===== src/rtl/core_pkg.sv =====
// Shared fetch-stage types and constants.
//   fetch_state_e : BOOT / RUN / HALT sequencing of the fetch stage
//   if_id_t       : payload held in the IF/ID pipeline register
// Used by instruction_fetch, instruction_fetch_if and if_id_reg.
package core_pkg;

    localparam int unsigned XLEN    = 32;
    localparam int unsigned INSTR_W = 32;

    localparam logic [XLEN-1:0]    RESET_PC_DEFAULT = 32'h0000_0000;
    localparam logic [INSTR_W-1:0] EBREAK_WORD      = 32'h0010_0073;
    localparam logic [INSTR_W-1:0] NOP_WORD         = 32'h0000_0013;

    typedef enum logic [1:0] {
        BOOT = 2'd0,
        RUN  = 2'd1,
        HALT = 2'd2
    } fetch_state_e;

    typedef struct packed {
        logic [XLEN-1:0]    pc;
        logic [XLEN-1:0]    pc_plus4;
        logic [INSTR_W-1:0] instr;
    } if_id_t;

endpackage


===== src/rtl/instruction_fetch_if.sv =====
// Fetch-stage bus: instruction-memory port, redirect input, decode handshake
// and status flags.
//   master : the fetch stage (drives imem_addr, id_*, halted, err_misaligned)
//   slave  : the environment (memory, branch unit, decode)
interface instruction_fetch_if
    import core_pkg::*;
();

    logic [XLEN-1:0]    imem_addr;
    logic [INSTR_W-1:0] imem_data;
    logic               redirect_valid;
    logic [XLEN-1:0]    redirect_target;
    logic               id_ready;
    logic               id_valid;
    logic [XLEN-1:0]    id_pc;
    logic [XLEN-1:0]    id_pc_plus4;
    logic [INSTR_W-1:0] id_instr;
    logic               halted;
    logic               err_misaligned;

    modport master (
        output imem_addr, id_valid, id_pc, id_pc_plus4, id_instr, halted, err_misaligned,
        input  imem_data, redirect_valid, redirect_target, id_ready
    );

    modport slave (
        input  imem_addr, id_valid, id_pc, id_pc_plus4, id_instr, halted, err_misaligned,
        output imem_data, redirect_valid, redirect_target, id_ready
    );

endinterface


===== src/rtl/if_id_reg.sv =====
// IF/ID pipeline register.
//   clk, rst_n : clock, async active-low reset (clears valid and payload)
//   load       : capture d and mark valid
//   flush      : drop valid (wins over load); payload is left as-is
//   d / q      : captured instruction payload
//   valid      : register holds a live instruction
module if_id_reg
    import core_pkg::*;
(
    input  logic   clk,
    input  logic   rst_n,
    input  logic   load,
    input  logic   flush,
    input  if_id_t d,
    output logic   valid,
    output if_id_t q
);

    always_ff @(posedge clk or negedge rst_n) begin
        if (!rst_n) begin
            valid <= 1'b0;
            q     <= '0;
        end else if (flush) begin
            valid <= 1'b0;
        end else if (load) begin
            valid <= 1'b1;
            q     <= d;
        end
    end

endmodule


===== src/rtl/instruction_fetch.sv =====
// PC generation and fetch stage feeding decode through a valid/ready handshake.
//   clk, rst_n : core clock, async active-low reset
//   bus        : instruction_fetch_if.master
//                imem_addr/imem_data      combinational instruction memory port
//                redirect_valid/_target   branch/jump redirect with wrong-path flush
//                id_valid/id_ready/id_*   IF/ID handshake to decode
//                halted, err_misaligned   status (err_misaligned is sticky)
// Parameters: RESET_PC (word-aligned), EBREAK_WORD.
// Optional feature macro FETCH_HALT_ON_EBREAK_EN: when defined, fetching
// EBREAK_WORD delivers it to decode and then halts with the PC left on it.
module instruction_fetch
    import core_pkg::*;
#(
    parameter logic [XLEN-1:0]    RESET_PC    = RESET_PC_DEFAULT,
    parameter logic [INSTR_W-1:0] EBREAK_WORD = core_pkg::EBREAK_WORD
) (
    input  logic                clk,
    input  logic                rst_n,
    instruction_fetch_if.master bus
);

`ifdef FETCH_HALT_ON_EBREAK_EN
    localparam bit HALT_ON_EBREAK = 1'b1;
`else
    localparam bit HALT_ON_EBREAK = 1'b0;
`endif

    fetch_state_e    state_q, state_d;
    logic [XLEN-1:0] pc_q, pc_d;
    logic            halted_q;
    logic            err_q;

    logic            load_c;
    logic            flush_c;
    logic            err_set_c;
    logic            ebreak_hit_c;
    logic            target_ok_c;
    logic            id_valid_c;
    if_id_t          capture_c;
    if_id_t          id_q;

    assign ebreak_hit_c = HALT_ON_EBREAK && (bus.imem_data == EBREAK_WORD);
    assign target_ok_c  = (bus.redirect_target[1:0] == 2'b00);

    assign capture_c.pc       = pc_q;
    assign capture_c.pc_plus4 = pc_q + XLEN'(4);
    assign capture_c.instr    = bus.imem_data;

    // Next-state, next-PC and IF/ID register control.
    always_comb begin
        state_d   = state_q;
        pc_d      = pc_q;
        load_c    = 1'b0;
        flush_c   = 1'b0;
        err_set_c = 1'b0;

        unique case (state_q)
            BOOT, RUN: begin
                if (state_q == BOOT) begin
                    state_d = RUN;
                end
                if (bus.redirect_valid) begin
                    // Redirect beats a stall; the held wrong-path instruction is killed.
                    flush_c = 1'b1;
                    if (target_ok_c) begin
                        pc_d = bus.redirect_target;
                    end else begin
                        err_set_c = 1'b1;
                        state_d   = HALT;
                    end
                end else if (state_q == RUN && (!id_valid_c || bus.id_ready)) begin
                    load_c = 1'b1;
                    if (ebreak_hit_c) begin
                        state_d = HALT;
                    end else begin
                        pc_d = pc_q + XLEN'(4);
                    end
                end
            end
            HALT: begin
                // Let decode drain a held instruction, then stay empty.
                flush_c = bus.id_ready;
            end
            default: begin
                state_d = BOOT;
            end
        endcase
    end

    // State, PC and status registers.
    always_ff @(posedge clk or negedge rst_n) begin
        if (!rst_n) begin
            state_q  <= BOOT;
            pc_q     <= RESET_PC;
            halted_q <= 1'b0;
            err_q    <= 1'b0;
        end else begin
            state_q  <= state_d;
            pc_q     <= pc_d;
            halted_q <= (state_d == HALT);
            err_q    <= err_q | err_set_c;
        end
    end

    if_id_reg u_if_id_reg (
        .clk   (clk),
        .rst_n (rst_n),
        .load  (load_c),
        .flush (flush_c),
        .d     (capture_c),
        .valid (id_valid_c),
        .q     (id_q)
    );

    assign bus.imem_addr      = pc_q;
    assign bus.id_valid       = id_valid_c;
    assign bus.id_pc          = id_q.pc;
    assign bus.id_pc_plus4    = id_q.pc_plus4;
    assign bus.id_instr       = id_q.instr;
    assign bus.halted         = halted_q;
    assign bus.err_misaligned = err_q;

endmodule


===== src/flat_wrapper.sv =====
// flat-port wrapper written by rule: the top's interface ports become plain ports
module instruction_fetch_flat import core_pkg::*;
#(
    parameter logic [XLEN-1:0]    RESET_PC    = RESET_PC_DEFAULT,
    parameter logic [INSTR_W-1:0] EBREAK_WORD = core_pkg::EBREAK_WORD
)
  (clk, rst_n, bus_imem_addr, bus_id_valid, bus_id_pc, bus_id_pc_plus4, bus_id_instr, bus_halted, bus_err_misaligned, bus_imem_data, bus_redirect_valid, bus_redirect_target, bus_id_ready);
  instruction_fetch_if bus_i ();
  input  logic clk;
  input  logic rst_n;
  output wire logic [$bits(bus_i.imem_addr)-1:0] bus_imem_addr;
  output wire logic [$bits(bus_i.id_valid)-1:0] bus_id_valid;
  output wire logic [$bits(bus_i.id_pc)-1:0] bus_id_pc;
  output wire logic [$bits(bus_i.id_pc_plus4)-1:0] bus_id_pc_plus4;
  output wire logic [$bits(bus_i.id_instr)-1:0] bus_id_instr;
  output wire logic [$bits(bus_i.halted)-1:0] bus_halted;
  output wire logic [$bits(bus_i.err_misaligned)-1:0] bus_err_misaligned;
  input wire logic [$bits(bus_i.imem_data)-1:0] bus_imem_data;
  input wire logic [$bits(bus_i.redirect_valid)-1:0] bus_redirect_valid;
  input wire logic [$bits(bus_i.redirect_target)-1:0] bus_redirect_target;
  input wire logic [$bits(bus_i.id_ready)-1:0] bus_id_ready;
  assign bus_imem_addr = bus_i.imem_addr;
  assign bus_id_valid = bus_i.id_valid;
  assign bus_id_pc = bus_i.id_pc;
  assign bus_id_pc_plus4 = bus_i.id_pc_plus4;
  assign bus_id_instr = bus_i.id_instr;
  assign bus_halted = bus_i.halted;
  assign bus_err_misaligned = bus_i.err_misaligned;
  assign bus_i.imem_data = bus_imem_data;
  assign bus_i.redirect_valid = bus_redirect_valid;
  assign bus_i.redirect_target = bus_redirect_target;
  assign bus_i.id_ready = bus_id_ready;
  instruction_fetch #(.RESET_PC(RESET_PC), .EBREAK_WORD(EBREAK_WORD)) u_core (.clk(clk), .rst_n(rst_n), .bus(bus_i));
endmodule

===== config.mk =====
export PLATFORM = ihp-sg13g2
export DESIGN_NAME = instruction_fetch_flat
export DESIGN_NICKNAME = d
export VERILOG_FILES = /design/src/rtl/core_pkg.sv /design/src/rtl/instruction_fetch_if.sv /design/src/rtl/if_id_reg.sv /design/src/rtl/instruction_fetch.sv /design/src/flat_wrapper.sv
export SDC_FILE = /design/constraint.sdc
export NUM_CORES = 1
export LEC_CHECK = 0
export BUFFER_PORTS_ARGS = -buffer_cell sg13g2_buf_2
export CORE_MARGIN = 22
export CORE_UTILIZATION = 25
export DETAILED_ROUTE_END_ITERATION = 7
export GPL_ROUTABILITY_DRIVEN = 0
export PLACE_DENSITY = 0.44
export SYNTH_ARGS = -nofsm -noshare
export SYNTH_HDL_FRONTEND = slang
export SYNTH_SLANG_ARGS = --single-unit

===== constraint.sdc =====
create_clock -name clk -period 1.3 [get_ports clk]
set_input_delay 0.065 -clock clk [delete_from_list [all_inputs] [get_ports clk]]
set_output_delay 0.065 -clock clk [all_outputs]
set_load 0.05 [all_outputs]

==> results of run 1 <==
-- cells in the final DEF (no fill, tap or decap), types with 10 or more instances in the layout --
cell           instances
nand2b_1              10
a22oi_1               10
nor2_1                21
buf_1                103
nand4_1               12
buf_16                17
dfrbpq_1             129
inv_1                 18
buf_8                 39
a21oi_1               13
xnor2_1               18
nand3_1               28
mux2_1                54
dlygate4sd3_1         66
nand2_1               53
buf_2                217
o21ai_1               69
-- layer usage --
metal / up-vias / wire length (um)
Metal3: 45 / 15300
Metal5: - / 0
Metal2: 2472 / 15100
Metal1: 2851 / -
Metal4: 0 / 346
-- flip-flops by register name (all words and copies together), names as in the netlist --
signal	cells
u_core.u_if_id_reg.valid	1
u_core.state_q	1
u_core.bus.imem_addr	32
u_core.bus.halted	1
u_core.bus.err_misaligned	1
u_core.u_if_id_reg.q	94
-- what timing repair did --
item,4_1_cts,5_1_grt
setup buffers,2,13
hold endpoints to repair,65,4
gates resized for setup,1,16
pin swaps,2,11
hold buffers,64,2
cloned,0,0
setup endpoints to repair,5,32
-- how the worst max path moves through the flow --
stage,to,depth (start not counted)
2_1_floorplan,u_core.bus.imem_addr[28],7
3_3_place_gp,u_core.bus.imem_addr[31],7
3_5_place_dp,u_core.bus.imem_addr[31],7
4_1_cts,u_core.u_if_id_reg.q[50],6
5_1_grt,u_core.bus.imem_addr[14],9
6_report,u_core.u_if_id_reg.q[46],10
-- worst min-delay path, stage by stage --
cell,delay (ns)
buf_2,0.10
nand2b_1,0.09
o21ai_1,0.06
a21oi_1,0.04
-- power breakdown --
part	switching, mW	internal (mW)
combinational	4.92	2.36
sequential	0.589	7.78
clock	1.54	3.65
-- kinds of logic after synthesis --
group | after synthesis
AO/OA/AOI/OAI | 104
XOR/XNOR | 27
buffers and inverters | 105
flip-flops | 130
multiplexers | 55
AND/OR/NAND/NOR | 175
-- metrics by stage --
step | hold slack, ns | std cells | worst slack [ns] | cell area, sq um
floorplan | 0.162 | 596 | 0.0336 | 11400
finish | 0.0612 | 960 | -0.0498 | 16100
CTS | 0.000614 | 945 | 0.00463 | 15900
detailed placement | 0.257 | 828 | -0.0316 | 13300
global route | 0.0339 | 960 | -0.145 | 16100
global placement | 0.261 | 828 | -0.0294 | 13300
-- layout make-up --
class                   instances  area (sq um)
clock buffers                  49          1500
clock inverters                 2          10.9
fillers                      2847         29000
inverters                      16          87.1
multi-input cells             361          4050
flip-flops and latches        130          6370
repair buffers                402          4110
==> flow_summary.toml, run 1 <==
[clock_network]
cts-buffers-inserted = 49
path_clk_slew_ns = 0.03
cts.path.max_buffers = 3
cts.sink_count = 130
clock_latency_ns = 0.38
cts_root_buf = "buf_8"
htree_levels = 5
cts_tree = "built"

[floorplan]
rows = 56
tapCellCount = 0
io-pin-count = 199
initial_core_util_pct = 25.3
core_sq_um = 45100
die_y_um = 257
die-area_sq_um = 66300
fp.dieW_um = 257

[grt]
grt_max_degree = 17
grtUsagemetal2_pct = 14.0
antenna_found_initial = 0
grt_pass1_wl_um = 44700
grt_pass1_vias = 5872
grt-ovfl-total = 0
grt_util_metal4_pct = 0.0133
grt-busiest-layer = "Metal2"
track_usage_pct = 6.13
use_metal3_pct = 10.8

[outcome]
status = "complete, but fails checks"
violations = "max-fanout violations, negative setup slack"

[route]
drt_iter0_markers = 180
via_per_inst = 5.59
vias = 5368
routed_wirelength_um = 30700
wl_per_cell_um = 32.0
firstDrtPassIters = 4
drc_errors = 0
ant_nets = 0

[timing]
rsz0062_at_grt = "yes"
hold_viol = 0
tns_ns = -0.0632
setup_ws_ns = -0.0498
maxSlewHeadroom_pct = 87.7
fin_crit_sh_pct = 104
finClkSkew_ns = 0.0201
fmax_ghz = 0.741
period_minus_slack_ns = 1.35
setup_violations = 2
drv_fanout = 1
tightestPinTransition_ns = 0.309
drv_slew = 0

[min_path]
whs_path_depth = 4
hold_path.startpoint = "bus_redirect_valid"
hp-class = "in2reg"
hold_end = "u_core.u_if_id_reg.valid"

[pwr]
irDropWorstVdd_mv = 16.9
power.total_mw = 20.8
powerDensity_nw_per_um2 = 1290
leakagePower_nw = 1950

[synthesis]
synth_nets = 664
netlist_top_cells_count = "dfrbpq_1, o21ai_1, buf_1"
syn_area_per_cell_sq_um = 19.1
synth_comb_area_leader = "simple AND/OR/NAND/NOR gates"
synth.area.top_cells = "dfrbpq_1, mux2_1, o21ai_1"
synth.most_common_cell = "dfrbpq_1"
seq_area_frac_synth_pct = 55.9
ys_warn_count = 1
synthDistinctLibCells = 34
post_synth_and_or_nand_nor_area_fraction_pct = 14.2
syn_area_sq_um = 11400
syn_inst = 596
synthMuxAreaShare_pct = 8.77
synth_flop_cell = "dfrbpq_1"
synth_xor_xnor_area_share_pct = 3.44
yosys.area.top_type_share_pct = 55.9
ys_ff_latch = 130
yosysTopAreaCell = "dfrbpq_1"
synth_compound_area_share_pct = 8.90

[setup_path]
cp-startpoint = "u_core.bus.imem_addr[3]"
required_ns = 1.56
crit_path_max_incr_delay_ns = 0.20
path_buf_inv = 5
crit_chain = "and4_2 > and4_1 > buf_8 > buf_16 > buf_1 > buf_8 > nand2_2 > or3_1 > buf_1 > nand3_1"
start_kind = "flop"
cp.arrival_ns = 1.61
cp_top_family = "simple AND/OR/NAND/NOR gates"
r2r_start = "u_core.bus.imem_addr[3]"
endpoint_kind = "flop"
reg2reg_depth = 10
crit_type = "reg2reg"
cpMaxStageDelayCell = "and4_2"
reg2reg_to = "u_core.u_if_id_reg.q[46]"
r2r_setup_slack_ns = -0.05
cp_max_fo = 8

[finish]
antenna_cells = 0
drive_gt1_share_pct = 31.0
utilization_pct = 35.8
syn_to_final_growth_pct = 41.6
finalNetCount = 1028

[place]
hpwlAfterDp_um = 23600
io_buffer_count = 198

[run]
cap_violations = 0
(Power assumes the default switching activity.)
==> inputs of run 2 (changes only) <==
--- a/config.mk
+++ b/config.mk
@@ -7,10 +7,10 @@
 export LEC_CHECK = 0
 export BUFFER_PORTS_ARGS = -buffer_cell sg13g2_buf_2
 export CORE_MARGIN = 22
-export CORE_UTILIZATION = 25
+export CORE_UTILIZATION = 40
 export DETAILED_ROUTE_END_ITERATION = 7
 export GPL_ROUTABILITY_DRIVEN = 0
-export PLACE_DENSITY = 0.44
+export PLACE_DENSITY = 0.65
 export SYNTH_ARGS = -nofsm -noshare
 export SYNTH_HDL_FRONTEND = slang
 export SYNTH_SLANG_ARGS = --single-unit
==> run 2 against run 1 <==
  * The flow finishes with violations (max-fanout violations)
  * Critical path type unchanged
  * Design area down 1.0%
  * Utilization is 21 points higher
  * Worst setup slack gained 0.088 ns
  * Sequential share of layout area up 0.43 points
  * Critical endpoint is now u_core.bus.imem_addr[28]
==> flow_summary.toml, run 2 (synthesis gave the netlist of run 1 again) <==
[grt]
antenna_found_initial = 0
grt_pass1_wl_um = 43400
grt-ovfl-total = 0
track_usage_pct = 8.47
grt_max_degree = 17
grt_pass1_vias = 5948

[min_path]
hp-class = "in2async"

[route]
vias = 5602
firstDrtPassIters = 4
routed_wirelength_um = 29000
drc_errors = 0
via_per_inst = 5.93
ant_nets = 0
wl_per_cell_um = 30.8
drt_iter0_markers = 251

[floorplan]
fp.dieW_um = 213
tapCellCount = 0
die-area_sq_um = 45300
io-pin-count = 199
die_y_um = 213
core_sq_um = 28000
rows = 44
initial_core_util_pct = 40.7

[clock_network]
clock_latency_ns = 0.37
cts.sink_count = 130
cts.path.max_buffers = 3
path_clk_slew_ns = 0.02
cts_root_buf = "buf_8"
cts-buffers-inserted = 49
cts_tree = "built"
htree_levels = 5

[timing]
maxSlewHeadroom_pct = 88.8
drv_slew = 0
finClkSkew_ns = 0.0126
fmax_ghz = 0.793
setup_violations = 0
drv_fanout = 1
setup_ws_ns = 0.0385
tightestPinTransition_ns = 0.280
rsz0062_at_grt = "yes"
fin_crit_sh_pct = 97.0
tns_ns = 0
period_minus_slack_ns = 1.26
hold_viol = 0

[setup_path]
required_ns = 1.52
crit_type = "reg2reg"
start_kind = "flop"
cp_max_fo = 8
endpoint_kind = "flop"
cp.arrival_ns = 1.49

[finish]
top_register = "u_core.u_if_id_reg.q"
final_cell_mix = "buf_2, dfrbpq_1, buf_1"
mostFrequentLayoutCell = "buf_2"
antenna_cells = 0
syn_to_final_growth_pct = 40.1
design_area_sq_um = 16000
finalNetCount = 1012
largest_reg_flops = 94
drive_gt1_share_pct = 31.5
fin_cells = 944
fillers = 1462
utilization_pct = 57.0

[pwr]
seq_power_share_pct = 40.7
switching_power_mw = 7.07
leakagePower_nw = 897
powerDensity_nw_per_um2 = 1300
p_clk_share_pct = 24.7
comb_power_share_pct = 34.7
swShare_pct = 34.0
irDropWorstVdd_mv = 21.3
intPower_mw = 13.7

[place]
dp.cells = 815
dpl-instance-area_sq_um = 13200
io_buffer_count = 198
place_ws_ns = -0.0381
hpwlAfterDp_um = 22100

[outcome]
status = "complete, but fails checks"
violations = "max-fanout violations"

[run]
cap_violations = 0
run 2: through the flow:
stage,total power [mW],hold WS (ns)
finish,20.8,0.0523
global placement,15.4,0.257
detailed placement,15.5,0.256
floorplan,13.5,0.162
CTS,20.8,0.0497
global route,21.6,0.0409
run 2: critical path: stages (launching register included):
cell	delay [ns]
dfrbpq_2	0.18
and4_2	0.21
and4_1	0.17
buf_8	0.10
and4_1	0.18
mux2_1	0.18
nor3_2	0.11
run 2: power groups by stage:
| stage | registers, mW | logic [mW] | clock network [mW] |
|---|---|---|---|
| floorplan | 10.5 | 2.95 | 0 |
| detailed placement | 8.47 | 7.05 | 0 |
| CTS | 8.45 | 7.21 | 5.18 |
| global placement | 8.39 | 7.00 | 0 |
| finish | 8.45 | 7.21 | 5.13 |
| global route | 8.60 | 7.64 | 5.39 |
run 2: layout make-up:
cell class	count	area, sq um	share of cell area [%]
inverters	16	87.1	0.546
multi-input cells	361	4050	25.4
clock buffers	49	1500	9.42
flip-flops and latches	130	6370	39.9
repair buffers	386	3940	24.7
clock inverters	2	10.9	0.0682
run 2: path summary, 6_finish.rpt:
path                                          start  cells past startpoint                        to  slack, ns
max                         u_core.bus.imem_addr[5]                      6  u_core.bus.imem_addr[28]       0.04
min                                           rst_n                      2  u_core.u_if_id_reg.q[66]       0.05
max reg2reg                 u_core.bus.imem_addr[5]                      6  u_core.bus.imem_addr[28]       0.04
min reg2reg                u_core.u_if_id_reg.q[35]                      2  u_core.u_if_id_reg.q[35]       0.28
max in group asynchronous                     rst_n                      3  u_core.u_if_id_reg.q[17]       0.83
min in group clk             bus_redirect_target[1]                      5  u_core.bus.imem_addr[18]       0.18
run 2: repair_timing:
item | CTS | global route
pin swaps | 2 | 13
endpoints found under the hold margin | 65 | 0
hold buffers | 67 | 0
setup buffers | 3 | 8
resized for setup | 2 | 18
endpoints found under the setup margin | 6 | 54
run 2: routing by layer:
layer,GRT usage (%),up-vias,wire length [um]
Metal3,14.4,122,13700
Metal1,-,2818,-
Metal5,0,-,0
Metal2,20.0,2662,14800
Metal4,0.0592,0,523
==> inputs of run 3 (changes only) <==
--- a/config.mk
+++ b/config.mk
@@ -5,12 +5,12 @@
 export SDC_FILE = /design/constraint.sdc
 export NUM_CORES = 1
 export LEC_CHECK = 0
-export BUFFER_PORTS_ARGS = -buffer_cell sg13g2_buf_2
+export BUFFER_PORTS_ARGS = -buffer_cell sg13g2_buf_4
 export CORE_MARGIN = 22
-export CORE_UTILIZATION = 40
+export CORE_UTILIZATION = 48
 export DETAILED_ROUTE_END_ITERATION = 7
 export GPL_ROUTABILITY_DRIVEN = 0
-export PLACE_DENSITY = 0.65
+export PLACE_DENSITY = 0.77
 export SYNTH_ARGS = -nofsm -noshare
 export SYNTH_HDL_FRONTEND = slang
 export SYNTH_SLANG_ARGS = --single-unit
==> run 3 against run 2 <==
  * The flow still finishes with violations (max-fanout violations)
  * Power up 5.3%
  * Critical endpoint is now u_core.u_if_id_reg.q[59]
  * Largest power group unchanged
  * Clock power grew 1%
  * Count of clock-buffer cells in the layout is the same
  * Register-to-register slack is essentially flat
  * Global-route usage increased by 2.0 points
  * Final cell count is 0.11% lower
  * Worst hold slack got worse by 0.030 ns
  * Largest cell class unchanged
  * Highest routed layer is now Metal5
==> flow_summary.toml, run 3 (synthesis gave the netlist of run 1 again) <==
[timing]
period_minus_slack_ns = 1.26
finClkSkew_ns = 0.00903
setup_violations = 0
fmax_ghz = 0.796
drv_fanout = 1
fin_crit_sh_pct = 96.7
maxSlewHeadroom_pct = 88.8
worst_hold_slack_ns = 0.0224
tns_ns = 0
hold_viol = 0
drv_slew = 0
tightestPinTransition_ns = 0.280

[place]
io_buffer_count = 198
hpwlAfterDp_um = 22100

[clock_network]
cts.path.max_buffers = 3
path_clk_slew_ns = 0.02
cts_root_buf = "buf_8"
clock_latency_ns = 0.36
cts_tree = "built"
htree_levels = 5
cts-buffers-inserted = 49
cts.sink_count = 130

[run]
cap_violations = 0

[min_path]
hp-class = "in2reg"

[floorplan]
core_sq_um = 23200
io-pin-count = 199
rows = 40
initial_core_util_pct = 49.1
die_y_um = 198
die-area_sq_um = 39200
fp.dieW_um = 198
tapCellCount = 0

[setup_path]
path_buf_inv = 2
r2r_start = "u_core.bus.imem_addr[4]"
start_kind = "flop"
crit_type = "reg2reg"
crit_end = "u_core.u_if_id_reg.q[59]"
endpoint_kind = "flop"
reg2reg_to = "u_core.u_if_id_reg.q[59]"
cpMaxStageDelayCell = "and4_2"
required_ns = 1.53
crit_chain = "and4_2 > and4_1 > buf_8 > buf_2 > and3_1 > xnor2_1 > o21ai_1"
r2r_setup_slack_ns = 0.04
cp_top_family = "simple AND/OR/NAND/NOR gates"
cp_max_fo = 8
path_depth = 7
cp-startpoint = "u_core.bus.imem_addr[4]"
cp.arrival_ns = 1.48
reg2reg_depth = 7
crit_path_max_incr_delay_ns = 0.20

[finish]
antenna_cells = 0
mostFrequentLayoutCell = "buf_4"
top_register = "u_core.u_if_id_reg.q"
finalNetCount = 1011
drive_gt1_share_pct = 30.1
largest_reg_flops = 94
final_cell_mix = "buf_4, dfrbpq_1, buf_1"
syn_to_final_growth_pct = 48.9

[outcome]
violations = "max-fanout violations"
status = "complete, but fails checks"

[route]
drc_errors = 0
via_per_inst = 6.14
firstDrtPassIters = 4
vias = 5786
routed_wirelength_um = 31300
ant_nets = 0
wl_per_cell_um = 33.2
drt_iter0_markers = 318

[grt]
grt_pass1_wl_um = 46300
grt_max_degree = 17
antenna_found_initial = 0
grt-ovfl-total = 0
grt_pass1_vias = 5950
track_usage_pct = 10.5

[pwr]
leakagePower_nw = 584
powerDensity_nw_per_um2 = 1290
irDropWorstVdd_mv = 13.2
[run 3: cell count changes in the layout (fill, tap and decap cells not counted), moves of 2 or more]
cell,before,now
dlygate4sd3_1,67,65
nand2_2,2,0
buf_2,220,17
nand2_1,52,54
buf_1,87,95
buf_4,7,204
[run 3: worst min-delay path: stages]
cell and delay (ns):
buf_4 0.06, nand2b_1 0.09, o21ai_1 0.05, a22oi_1 0.08
[run 3: timing repair]
action                                 in CTS  in global routing
hold buffers                               65                  0
setup buffers                               1                  4
endpoints found under the hold margin      69                  0
setup endpoints to repair                   1                 24
gates resized for setup                     0                  7
pin swaps                                   1                  7
gates cloned                                0                  0
[run 3: how the worst min path moves through the flow]
stage                       startpoint                        end  depth (start not counted)
2_1_floorplan                    rst_n  u_core.bus.err_misaligned                          0
3_3_place_gp         bus_imem_data[25]   u_core.u_if_id_reg.q[25]                          2
3_5_place_dp         bus_imem_data[20]   u_core.u_if_id_reg.q[20]                          2
4_1_cts        bus_redirect_target[17]   u_core.bus.imem_addr[17]                          4
5_1_grt        bus_redirect_target[17]   u_core.bus.imem_addr[17]                          4
6_report       bus_redirect_target[17]   u_core.bus.imem_addr[17]                          4
[run 3: layer usage]
layer	vias to the layer above	wire length, um	global-route usage (%)
Metal1	2820	-	-
Metal4	5	1210	0.250
Metal5	-	48	0
Metal2	2759	16800	27.5
Metal3	202	13300	15.7
[run 3: final cells by class]
| type | instances | area (sq um) |
|---|---|---|
| fillers | 903 | 6260 |
| multi-input cells | 361 | 4030 |
| inverters | 16 | 87.1 |
| clock inverters | 2 | 10.9 |
| repair buffers | 385 | 4960 |
| flip-flops and latches | 130 | 6370 |
| clock buffers | 49 | 1500 |
[run 3: report_power, final]
| part | switching (mW) | internal (mW) | total (mW) |
|---|---|---|---|
| Sequential | 0.749 | 7.78 | 8.53 |
| Combinational | 5.10 | 3.09 | 8.19 |
| Clock | 1.54 | 3.65 | 5.18 |
[run 3: stage by stage]
step	power (mW)	std cells	cell area, sq um	utilization [%]	worst slack [ns]
after global routing	22.7	943	17000	73.0	-0.00476
final	21.9	943	17000	73.0	0.0432
after CTS	21.8	939	16900	72.8	0.00185
after global placement	16.2	822	14300	61.6	0.0400
after detailed placement	16.4	822	14300	61.6	0.0128
after floorplan	13.5	596	11400	-	0.0336
